**src/rtl/ni_packetizer_if.sv**
```systemverilog
// node_pkg / node_port: flit types and the flit/enable/ack link between a
// source and a node input port.
//   node_pkg  : addr_t, flit_type_e, payload_t, control_hdr_t, flit_t
//   node_port : flit, enable (source -> node), ack (node -> source)
//               modport up   : the sending side
//               modport down : the receiving side
package node_pkg;

    typedef struct packed {
        logic [1:0] x;
        logic [1:0] y;
    } addr_t;

    typedef enum logic [1:0] {
        HEADER = 2'd0,
        BODY   = 2'd1,
        TAIL   = 2'd2
    } flit_type_e;

    typedef logic [15:0] payload_t;

    typedef struct packed {
        addr_t      dst_addr;
        addr_t      src_addr;
        logic [7:0] rsvd;
    } control_hdr_t;

    typedef struct packed {
        flit_type_e flit_type;
        payload_t   payload;
    } flit_t;

endpackage

interface node_port;
    node_pkg::flit_t flit;
    logic            enable;
    logic            ack;

    modport up   (output flit, output enable, input ack);
    modport down (input flit, input enable, output ack);
endinterface

```
**src/rtl/ni_packetizer.sv**
```systemverilog
// ni_packetizer: turns a message (destination + up to MAX_BODY words) into a
// HEADER / BODY... / TAIL flit sequence on a node_port.up link.
// Ports:
//   clk, rst     clock; asynchronous active-high reset
//   msg_valid    message offered
//   msg_ready    message can be accepted (IDLE only)
//   msg_dst      destination node address
//   msg_len      number of BODY flits, clamped to MAX_BODY
//   msg_data     body words, word k in bits [k*PW +: PW]
//   port         flit/enable out, ack in
//   pkt_sent     one-cycle pulse after a TAIL flit is accepted
//   err_self     one-cycle pulse after a self-addressed message is dropped
//   busy         high while not in IDLE
module ni_packetizer #(
    parameter int  SRC_X    = 1,
    parameter int  SRC_Y    = 1,
    parameter int  MAX_BODY = 4,
    localparam int PW       = $bits(node_pkg::payload_t),
    localparam int LW       = $clog2(MAX_BODY + 1)
) (
    input  logic                   clk,
    input  logic                   rst,
    input  logic                   msg_valid,
    output logic                   msg_ready,
    input  node_pkg::addr_t        msg_dst,
    input  logic [LW-1:0]          msg_len,
    input  logic [MAX_BODY*PW-1:0] msg_data,
    node_port.up                   port,
    output logic                   pkt_sent,
    output logic                   err_self,
    output logic                   busy
);

    typedef enum logic [1:0] {
        IDLE = 2'd0,
        HEAD = 2'd1,
        BODY = 2'd2,
        TAIL = 2'd3
    } state_e;

    localparam logic [1:0]    SRC_X_A = 2'(SRC_X);
    localparam logic [1:0]    SRC_Y_A = 2'(SRC_Y);
    localparam logic [LW-1:0] MAX_L   = LW'(MAX_BODY);

    state_e                 state_q, state_d;
    logic [LW-1:0]          idx_q, idx_d;
    logic [LW-1:0]          len_q, len_d;
    node_pkg::addr_t        dst_q, dst_d;
    logic [MAX_BODY*PW-1:0] data_q, data_d;
    logic                   pkt_sent_q, pkt_sent_d;
    logic                   err_self_q, err_self_d;

    logic [LW-1:0]          len_clamped;
    node_pkg::payload_t     body_word;
    node_pkg::control_hdr_t hdr;

    always_ff @(posedge clk or posedge rst) begin
        if (rst) begin
            state_q    <= IDLE;
            idx_q      <= '0;
            len_q      <= '0;
            dst_q      <= '0;
            data_q     <= '0;
            pkt_sent_q <= 1'b0;
            err_self_q <= 1'b0;
        end else begin
            state_q    <= state_d;
            idx_q      <= idx_d;
            len_q      <= len_d;
            dst_q      <= dst_d;
            data_q     <= data_d;
            pkt_sent_q <= pkt_sent_d;
            err_self_q <= err_self_d;
        end
    end

    assign len_clamped = (msg_len > MAX_L) ? MAX_L : msg_len;

    always_comb begin
        state_d    = state_q;
        idx_d      = idx_q;
        len_d      = len_q;
        dst_d      = dst_q;
        data_d     = data_q;
        pkt_sent_d = 1'b0;
        err_self_d = 1'b0;
        case (state_q)
            IDLE: begin
                if (msg_valid) begin
                    dst_d  = msg_dst;
                    data_d = msg_data;
                    len_d  = len_clamped;
                    idx_d  = '0;
                    if (msg_dst.x == SRC_X_A && msg_dst.y == SRC_Y_A) begin
                        err_self_d = 1'b1;
                    end else begin
                        state_d = HEAD;
                    end
                end
            end
            HEAD: begin
                if (port.ack) begin
                    idx_d   = '0;
                    state_d = (len_q != '0) ? BODY : TAIL;
                end
            end
            BODY: begin
                if (port.ack) begin
                    if (idx_q == len_q - LW'(1)) begin
                        state_d = TAIL;
                    end else begin
                        idx_d = idx_q + LW'(1);
                    end
                end
            end
            TAIL: begin
                if (port.ack) begin
                    pkt_sent_d = 1'b1;
                    state_d    = IDLE;
                end
            end
            default: state_d = IDLE;
        endcase
    end

    always_comb begin
        body_word = '0;
        for (int unsigned k = 0; k < MAX_BODY; k++) begin
            if (idx_q == LW'(k)) begin
                body_word = data_q[k*PW +: PW];
            end
        end
    end

    // Outputs decode from registered state only, so ack never reaches them
    // combinationally. IDLE shows BODY/0 because the node looks at
    // flit_type even while enable is low.
    always_comb begin
        hdr          = '0;
        hdr.dst_addr = dst_q;
        port.enable  = (state_q != IDLE);
        port.flit    = '{flit_type: node_pkg::BODY, payload: '0};
        case (state_q)
            HEAD:    port.flit = '{flit_type: node_pkg::HEADER, payload: hdr};
            BODY:    port.flit = '{flit_type: node_pkg::BODY, payload: body_word};
            TAIL:    port.flit = '{flit_type: node_pkg::TAIL, payload: '0};
            default: port.flit = '{flit_type: node_pkg::BODY, payload: '0};
        endcase
    end

    assign msg_ready = (state_q == IDLE);
    assign busy      = (state_q != IDLE);
    assign pkt_sent  = pkt_sent_q;
    assign err_self  = err_self_q;

endmodule

```
**src/flat_wrapper.sv**
```systemverilog
// flat-port wrapper written by rule: the top's interface ports become plain ports
module ni_packetizer_flat 
#(
    parameter int  SRC_X    = 1,
    parameter int  SRC_Y    = 1,
    parameter int  MAX_BODY = 4,
    localparam int PW       = $bits(node_pkg::payload_t),
    localparam int LW       = $clog2(MAX_BODY + 1)
)
  (clk, rst, msg_valid, msg_ready, msg_dst, msg_len, msg_data, pkt_sent, err_self, busy, port_flit, port_enable, port_ack);
  node_port port_i ();
  input  logic clk;
  input  logic rst;
  input  logic msg_valid;
  output logic msg_ready;
  input  node_pkg::addr_t msg_dst;
  input  logic [LW-1:0] msg_len;
  input  logic [MAX_BODY*PW-1:0] msg_data;
  output logic pkt_sent;
  output logic err_self;
  output logic busy;
  output wire logic [$bits(port_i.flit)-1:0] port_flit;
  output wire logic [$bits(port_i.enable)-1:0] port_enable;
  input wire logic [$bits(port_i.ack)-1:0] port_ack;
  assign port_flit = port_i.flit;
  assign port_enable = port_i.enable;
  assign port_i.ack = port_ack;
  ni_packetizer #(.SRC_X(SRC_X), .SRC_Y(SRC_Y), .MAX_BODY(MAX_BODY)) u_core (.clk(clk), .rst(rst), .msg_valid(msg_valid), .msg_ready(msg_ready), .msg_dst(msg_dst), .msg_len(msg_len), .msg_data(msg_data), .port(port_i), .pkt_sent(pkt_sent), .err_self(err_self), .busy(busy));
endmodule
```
**config.mk**
```make
export PLATFORM = ihp-sg13g2
export DESIGN_NAME = ni_packetizer_flat
export DESIGN_NICKNAME = d
export VERILOG_FILES = /design/src/rtl/ni_packetizer_if.sv /design/src/rtl/ni_packetizer.sv /design/src/flat_wrapper.sv
export SDC_FILE = /design/constraint.sdc
export NUM_CORES = 1
export LEC_CHECK = 0
export BUFFER_PORTS_ARGS = -buffer_cell sg13g2_buf_2
export CAP_MARGIN = 20
export CORE_MARGIN = 35
export CORE_UTILIZATION = 49
export DETAILED_ROUTE_END_ITERATION = 8
export HOLD_SLACK_MARGIN = 0.1
export PLACE_DENSITY = 0.89
export SLEW_MARGIN = 20
export SYNTH_ARGS = -nofsm -noshare
export SYNTH_HDL_FRONTEND = slang
export SYNTH_SLANG_ARGS = --single-unit
```
**constraint.sdc**
```tcl
create_clock -name clk -period 1.9 [get_ports clk]
set_clock_uncertainty 0.1 [all_clocks]
set_input_delay 0.38 -clock clk [delete_from_list [all_inputs] [get_ports clk]]
set_output_delay 0.38 -clock clk [all_outputs]
set_load 0.01 [all_outputs]
```
==> results.json, run 1 <==
{
  "grt_pass1_wl_mm": 22.0,
  "cp.buffers_inverters": 2,
  "maxSlewHeadroom_pct": 89.0,
  "powerDensity_mw_per_mm2": 814,
  "cts_buffer_depth": 2,
  "detail_route.wl_per_cell_microns": 34.9,
  "cp-end-kind": "output port",
  "rsz0062_at_grt": "true",
  "io_pins": 98,
  "critPathRequiredTime_ps": 1420,
  "path_max_fanout": 8,
  "cts_buffers": 17,
  "path_class": "register to output port",
  "design.die.area_sq_mm": 0.0355,
  "syn_area_sq_mm": 0.00688,
  "syn_to_final_growth_pct": 17.6,
  "route.detailed.drc": 0,
  "start_util_pct": 51.4,
  "postSynthAreaPerCell_sq_um": 22.9,
  "grt_pass1_vias": 2877,
  "setup_ws_ps": 88.2,
  "vias_per_cell": 6.31,
  "grt_max_degree": 17,
  "final_nets": 513,
  "fin_crit_sh_pct": 95.4,
  "vias": 2762,
  "htreeDepth": 4,
  "max_stage_delay_ps": 270,
  "yosysUniqueCellTypes": 28,
  "finalWirelength_mm": 15.3,
  "hp-class": "primary input to register",
  "drt_iter0_drc": 171,
  "fin_util_pct": 60.4,
  "die_x_microns": 188,
  "tap_cells": 0,
  "hold_viol_final": 0,
  "finalSetupTns_ps": 0,
  "dr.pass1.iters": 4,
  "cp.arrival_ps": 1330,
  "tritoncts": "built",
  "status": "finished, violations left",
  "fillers": 646,
  "post-route-cell-area_sq_mm": 0.00809,
  "ant_nets": 0,
  "grt_overflow": 0,
  "die_height_microns": 188,
  "cts.sinks": 78,
  "port_buffers": 97,
  "setup_viol": 0,
  "root_buffer": "buf_4",
  "antennaDiodeCount": 0,
  "worst_pin_slew_ps": 277,
  "drive_gt1_share_pct": 30.4,
  "synth_seq_area_share_pct": 55.6,
  "clk_pin_slew_ps": 30,
  "finalCriticalPeriod_ps": 1810,
  "synth-seq-cells": 78,
  "cp_common_cell": "buf_2",
  "fmaxAchievable_ghz": 0.552,
  "hpwl_mm": 12.4,
  "violations": "max-fanout violations",
  "clk_latency_ps": 330,
  "place.gp.congestion": 0.508,
  "max-cap-violations": 0,
  "ir_drop_mv": 7.27,
  "final-max-slew-violation-count": 0,
  "cp_cell_sequence": "nand2_1 -> nor2_2 -> buf_2 -> a21oi_1 -> nor2_1 -> buf_2",
  "cp_slowest_cell": "dfrbpq_1",
  "cp_top_family": "simple AND/OR/NAND/NOR gates",
  "gr-usage-all-layers_pct": 5.69,
  "syn_inst": 300,
  "dp_slack_ps": 350,
  "p_leak_nw": 393,
  "num_rows": 30,
  "synth_fp_nets": 375,
  "cp-start-kind": "register",
  "antenna_found_initial": 0,
  "placed_cell_area_sq_mm": 0.00766,
  "drv_fanout": 1,
  "core-area_sq_mm": 0.0134,
  "synth_warnings": 1
}
## cell usage after synthesis, drive strengths merged
cell / count / share of area [%]
a21o: 3 / 0.55
a21oi: 15 / 2.0
a22oi: 17 / 2.7
and2: 6 / 0.82
buf: 19 / 5.9
dfrbpq: 78 / 56
inv: 10 / 0.87
mux2: 80 / 21
mux4: 4 / 2.2
nand2: 12 / 1.3
nand2b: 6 / 0.79
nand3: 2 / 0.26
nand4: 2 / 0.32
nor2: 26 / 2.7
nor2b: 6 / 0.84
nor3: 1 / 0.13
nor4: 1 / 0.16
o21ai: 8 / 1.1
or2: 1 / 0.16
xnor2: 2 / 0.42
xor2: 1 / 0.21
## metrics by stage
stage,hold WS [ps],cells,total power [mW]
floorplan,163,300,5.04
global placement,174,418,5.41
detailed placement,183,418,5.51
CTS,113,437,6.60
global route,106,438,6.88
finish,124,438,6.59
## power breakdown
group | internal (mW) | switching (mW)
Combinational | 1.06 | 0.845
Clock | 0.637 | 0.410
Sequential | 3.31 | 0.324
## worst paths after layout
path	slack (ps)	startpoint	to	cells after the start
min in group asynchronous	210	rst	u_core.data_q[11]	2
worst min-delay path	120	msg_len[1]	u_core.len_q[1]	3
worst min register to register	190	u_core.dst_q[1]	u_core.dst_q[1]	2
max in group asynchronous	970	rst	u_core.data_q[57]	4
worst max register to register	440	u_core.state_q[0]	u_core.data_q[39]	6
worst max-delay path	90	u_core.idx_q[0]	port_flit[5]	6
## worst register-to-register path, delay by kind of cell (launching register included)
family	cells	stage delay (ps)
simple gates	2	370
buf+inv	3	440
flops	1	220
mux	1	210
## registers in the layout, indices dropped and copies added, names as in the netlist
signal,cells
u_core.data_q,64
u_core.dst_q,4
u_core.err_self,1
u_core.idx_q,3
u_core.len_q,3
u_core.pkt_sent,1
u_core.state_q,2
## layout make-up
type / count / area (sq um) / share of cell area [%]
Sequential cell: 78 / 3820 / 47.2
Multi-Input combinational cell: 193 / 2600 / 32.2
Timing Repair Buffer: 138 / 1200 / 14.9
Clock buffer: 17 / 392 / 4.84
Inverter: 10 / 61.7 / 0.762
Clock inverter: 2 / 10.9 / 0.135
## placed cells by master, fill, tap and decap left out
master    instances
dfrbpq_2          1
and2_1            5
nand2_1          12
buf_8            16
buf_2           107
buf_1            30
a21o_1            3
nor2_2            2
nor2_1           24
or2_2             1
inv_4             1
and2_2            1
buf_4             2
nand2b_1          6
a21oi_1          15
mux4_1            4
inv_2             1
xor2_1            1
nor2b_1           5
o21ai_1           8
nor2b_2           1
nor4_1            1
inv_1            10
xnor2_1           2
a22oi_1          17
dfrbpq_1         77
nand3_1           2
mux2_1           80
nand4_1           2
nor3_1            1
## layer usage
layer	up-vias	wire length, microns	track usage [%]
Metal1	1401	-	-
Metal2	1274	8770	15.4
Metal3	87	6080	8.07
Metal4	0	429	0.0362
Metal5	-	0	0
## logic make-up (layout without fill, tap and decap cells)
logic type / Yosys count / count (layout) / share of synthesized area (%)
multiplexers: 84 / 84 / 23.3
buffers and inverters: 29 / 167 / 6.73
AND/OR/NAND/NOR: 63 / 63 / 7.49
XOR/XNOR: 3 / 3 / 0.633
flip-flops: 78 / 78 / 55.6
AO/OA/AOI/OAI: 43 / 43 / 6.27
## timing repair
action / in CTS / in global routing
hold buffers: 0 / 0
setup buffers: 0 / 1
gates cloned: 0 / 0
endpoints found under the setup margin: 10 / 14
resized for setup: 4 / 4
Note: power is estimated with default switching activity, not from simulation.
==> run 2, diff against run 1 <==
- CORE_UTILIZATION: 49 -> 35
- PLACE_DENSITY: 0.89 -> not set
- clock period: 1.9 -> 2 ns (I/O delays scaled with it)
==> results.json, run 2 (synthesis gave the netlist of run 1 again) <==
{
  "status": "finished, violations left",
  "violations": "max-fanout violations",
  "p_int_mw": 5.34,
  "critPathRequiredTime_ps": 1500,
  "rsz0062_at_grt": "false",
  "finalPower_mw": 6.87,
  "timing.rr.start": "u_core.state_q[0]",
  "p_clk_share_pct": 24.7,
  "vias": 2643,
  "hpwl_mm": 12.5,
  "r2r_slack_ps": 560,
  "drive_gt1_share_pct": 28.6,
  "route.detailed.drc": 0,
  "setup_ws_ps": 123,
  "final_nets": 512,
  "setup_viol": 0,
  "ir_drop_mv": 10.8,
  "layout.cells.non_filler": 437,
  "worst_pin_slew_ps": 245,
  "maxSlewHeadroom_pct": 90.2,
  "dr.pass1.iters": 4,
  "syn_to_final_growth_pct": 22.4,
  "antennaDiodeCount": 0,
  "finalCriticalPeriod_ps": 1880,
  "fillers": 1111,
  "max-cap-violations": 0,
  "grt_pass1_wl_mm": 21.6,
  "top_register": "u_core.data_q",
  "grt_overflow": 0,
  "gr-usage-all-layers_pct": 4.55,
  "post-route-cell-area_sq_mm": 0.00842,
  "ant_nets": 0,
  "cts_resized": 0,
  "cts.sinks": 78,
  "fin_hold_ws_ps": 185,
  "cp-end-kind": "output port",
  "comb_power_share_pct": 25.3,
  "cp-start-kind": "register",
  "cts_buffers": 17,
  "die_x_microns": 210,
  "layout_common_cells": "buf_2 (102), mux2_1 (80), dfrbpq_1 (78)",
  "cp-endpoint": "port_flit[5]",
  "path_max_fanout": 8,
  "cts_buffer_depth": 2,
  "hold_viol_final": 0,
  "final-max-slew-violation-count": 0,
  "start_util_pct": 36.2,
  "fin_util_pct": 44.3,
  "cp.arrival_ps": 1380,
  "drt_iter0_drc": 123,
  "sw_frac_of_total_pct": 22.2,
  "largest_reg_flops": 64,
  "reg2reg_to": "u_core.data_q[29]",
  "ff2ff_path_depth": 6,
  "io_pins": 98,
  "clk_latency_ps": 300,
  "powerDensity_mw_per_mm2": 816,
  "power_frac_seq_pct": 49.9,
  "core-area_sq_mm": 0.0190,
  "fin_crit_sh_pct": 93.8,
  "seq_area_sq_mm": 0.00382,
  "die_height_microns": 210,
  "tritoncts": "built",
  "place.gp.congestion": 0.512,
  "fmaxAchievable_ghz": 0.533,
  "grt_max_degree": 17,
  "hp-class": "primary input to register",
  "cts_hold_buf": 0,
  "tap_cells": 0,
  "multi_input_area_sq_mm": 0.00260,
  "power_switching_mw": 1.53,
  "crit_start": "u_core.idx_q[1]",
  "root_buffer": "buf_8",
  "cts_post_setup_buffers_inserted": 0,
  "design.die.area_sq_mm": 0.0442,
  "drv_fanout": 1,
  "port_buffers": 97,
  "finalWirelength_mm": 15.0,
  "p_leak_nw": 722,
  "antenna_found_initial": 0,
  "detail_route.wl_per_cell_microns": 34.3,
  "final_common_cell": "buf_2",
  "num_rows": 36,
  "dp_slack_ps": 348,
  "placed_cell_area_sq_mm": 0.00765,
  "path_class": "register to output port",
  "dpl.cell_count": 418,
  "clk_pin_slew_ps": 30,
  "finalSetupTns_ps": 0,
  "htreeDepth": 4,
  "reg_top3": "u_core.data_q (64), u_core.dst_q (4)",
  "vias_per_cell": 6.05,
  "grt_pass1_vias": 2919
}
-- run 2: changes by cell type in the layout (fill, tap and decap cells not counted), sizes merged --
cell | previous run | this run
buf | 155 | 154
-- run 2: how the worst min path moves through the flow --
stage	from	cells after the start	end
floorplan	u_core.dst_q[1]	2	u_core.dst_q[1]
detailed placement	u_core.dst_q[1]	2	u_core.dst_q[1]
global placement	u_core.dst_q[3]	2	u_core.dst_q[3]
CTS	msg_data[55]	2	u_core.data_q[55]
finish	msg_len[1]	3	u_core.len_q[1]
global route	msg_data[58]	2	u_core.data_q[58]
-- run 2: power by group through the flow --
| stage | Combinational [mW] | Sequential, mW | Clock [mW] |
|---|---|---|---|
| floorplan | 1.45 | 3.34 | 0 |
| global placement | 1.73 | 3.46 | 0 |
| detailed placement | 1.75 | 3.46 | 0 |
| CTS | 1.76 | 3.44 | 1.72 |
| global route | 1.92 | 3.50 | 1.78 |
| finish | 1.74 | 3.43 | 1.70 |
-- run 2: layout make-up --
type / instances / share of cell area, %
Timing Repair Buffer: 137 / 14.0
Inverter: 10 / 0.733
Clock inverter: 2 / 0.129
Sequential cell: 78 / 45.4
Clock buffer: 17 / 8.90
Multi-Input combinational cell: 193 / 30.9
-- run 2: worst max-delay path, cell delays in order, from the launching register on --
cell	delay, ps
dfrbpq_1	210
buf_2	150
buf_2	170
mux2_1	190
a22oi_1	90
nor2_1	50
a21oi_1	70
nor2_1	50
buf_2	100
-- run 2: metal layers --
metal | share of wire [%] | wire length, microns | GRT usage, %
Metal4 | 0.91 | 137 | 0
Metal5 | 0 | 0 | 0
Metal3 | 43 | 6490 | 7.23
Metal2 | 56 | 8360 | 11.4
==> run 3, diff against run 2 <==
- SETUP_SLACK_MARGIN: not set -> 0.5
==> results.json, run 3 (synthesis gave the netlist of run 1 again) <==
{
  "status": "finished, violations left",
  "violations": "max-fanout violations",
  "dpl.cell_count": 418,
  "die_x_microns": 210,
  "comb_power_share_pct": 26.6,
  "grtUsagemetal2_pct": 11.7,
  "fin_hold_ws_ps": 186,
  "fillers": 1092,
  "detail_route.wl_per_cell_microns": 33.6,
  "reg_top3": "u_core.data_q (64), u_core.dst_q (4)",
  "cp.arrival_ps": 1210,
  "max_stage_delay_ps": 210,
  "busiest_layer": "Metal2",
  "setup_ws_ps": 293,
  "power_frac_seq_pct": 49.2,
  "layout.cells.non_filler": 456,
  "cp_cell_sequence": "nor2b_2 -> buf_2 -> buf_8 -> a22oi_1 -> nor2_1 -> a21oi_1 -> nor2_1 -> buf_2",
  "maxSlewHeadroom_pct": 89.7,
  "largest_reg_flops": 64,
  "design.die.area_sq_mm": 0.0442,
  "sw_frac_of_total_pct": 22.3,
  "grt_max_degree": 17,
  "powerDensity_mw_per_mm2": 807,
  "port_buffers": 97,
  "use_metal3_pct": 7.30,
  "post-route-cell-area_sq_mm": 0.00867,
  "grt_overflow": 0,
  "fin_crit_sh_pct": 85.4,
  "drt_iter0_drc": 109,
  "cp_slowest_cell": "dfrbpq_2",
  "path_class": "register to output port",
  "path_max_fanout": 8,
  "layout_common_cells": "buf_2 (103), mux2_1 (80), dfrbpq_1 (75)",
  "clk_pin_slew_ps": 30,
  "grt_pass1_wl_mm": 22.1,
  "num_rows": 36,
  "syn_to_final_growth_pct": 26.0,
  "cts_buffers": 17,
  "p_int_mw": 5.43,
  "place.gp.congestion": 0.512,
  "drv_fanout": 1,
  "final-max-slew-violation-count": 0,
  "final_common_cell": "buf_2",
  "finalCriticalPeriod_ps": 1710,
  "hp-class": "primary input to register",
  "tap_cells": 0,
  "power_switching_mw": 1.56,
  "gr-usage-all-layers_pct": 4.64,
  "tritoncts": "built",
  "cts.sinks": 78,
  "clk_latency_ps": 300,
  "vias_per_cell": 5.99,
  "final_nets": 531,
  "antennaDiodeCount": 0,
  "cp.buffers_inverters": 3,
  "seq_area_sq_mm": 0.00383,
  "start_util_pct": 36.2,
  "dp_slack_ps": 348,
  "ir_drop_mv": 6.70,
  "hpwl_mm": 12.5,
  "drive_gt1_share_pct": 30.5,
  "die_height_microns": 210,
  "p_clk_share_pct": 24.2,
  "fmaxAchievable_ghz": 0.586,
  "io_pins": 98,
  "cts_buffer_depth": 2,
  "grtUsagemetal4_pct": 0,
  "top_register": "u_core.data_q",
  "route.detailed.drc": 0,
  "p_leak_nw": 713,
  "worst_pin_slew_ps": 258,
  "critPathRequiredTime_ps": 1500,
  "antenna_found_initial": 0,
  "grt_pass1_vias": 2979,
  "cp-start-kind": "register",
  "finalWirelength_mm": 15.3,
  "ant_nets": 0,
  "placed_cell_area_sq_mm": 0.00765,
  "setup_viol": 0,
  "multi_input_area_sq_mm": 0.00261,
  "finalSetupTns_ps": 0,
  "root_buffer": "buf_8",
  "vias": 2730,
  "htreeDepth": 4,
  "max-cap-violations": 0,
  "cp_top_family": "buffers and inverters",
  "core-area_sq_mm": 0.0190,
  "rsz0062_at_grt": "true",
  "cp-end-kind": "output port",
  "hold_viol_final": 0,
  "dr.pass1.iters": 4
}
[run 3: through the flow]
stage                     total power, mW  util, %
after floorplan                      4.79        -
after global placement               5.19     40.3
after detailed placement             5.21     40.3
after CTS                            7.03     45.3
after global routing                 7.32     45.6
final                                6.99     45.6
[run 3: path summary, 6_finish.rpt]
path | start | end | slack, ps | cells after the start
min in group asynchronous | rst | u_core.data_q[14] | 220 | 2
setup / recovery | u_core.idx_q[0] | port_flit[5] | 290 | 8
setup reg to reg | u_core.state_q[0] | u_core.data_q[29] | 590 | 6
max in group asynchronous | rst | u_core.data_q[58] | 1090 | 4
hold reg to reg | u_core.dst_q[1] | u_core.dst_q[1] | 190 | 2
hold / removal | msg_len[1] | u_core.len_q[1] | 190 | 3
[run 3: final cells by class]
class / count / share of cell area (%)
Inverter: 10 / 0.733
Clock inverter: 2 / 0.126
Clock buffer: 17 / 8.65
Sequential cell: 78 / 44.1
Timing Repair Buffer: 156 / 16.2
Multi-Input combinational cell: 193 / 30.1
[run 3: repair_timing]
item / 4_1_cts / 5_1_grt
setup endpoints to repair: 16 / 32
resized for setup: 21 / 4
hold buffers: 0 / 0
pin swaps: 12 / 9
setup buffers: 14 / 5
[run 3: worst min-delay path: cells and delay by family]
kind,cells,cell delay [ps]
buffers and inverters,1,60
AOI/OAI and AO/OA,1,50
and+or+nand+nor,1,40
[run 3: per-layer routing]
metal | vias up | wire length (microns)
Metal1 | 1442 | -
Metal2 | 1259 | 8620
Metal3 | 29 | 6540
Metal4 | 0 | 144
Metal5 | - | 0
[run 3: power by group through the flow]
stage	registers [mW]	logic (mW)	clock network, mW
5_1_grt	3.51	2.04	1.77
2_1_floorplan	3.34	1.45	0
6_report	3.44	1.86	1.70
3_3_place_gp	3.46	1.73	0
3_5_place_dp	3.46	1.75	0
4_1_cts	3.45	1.86	1.72
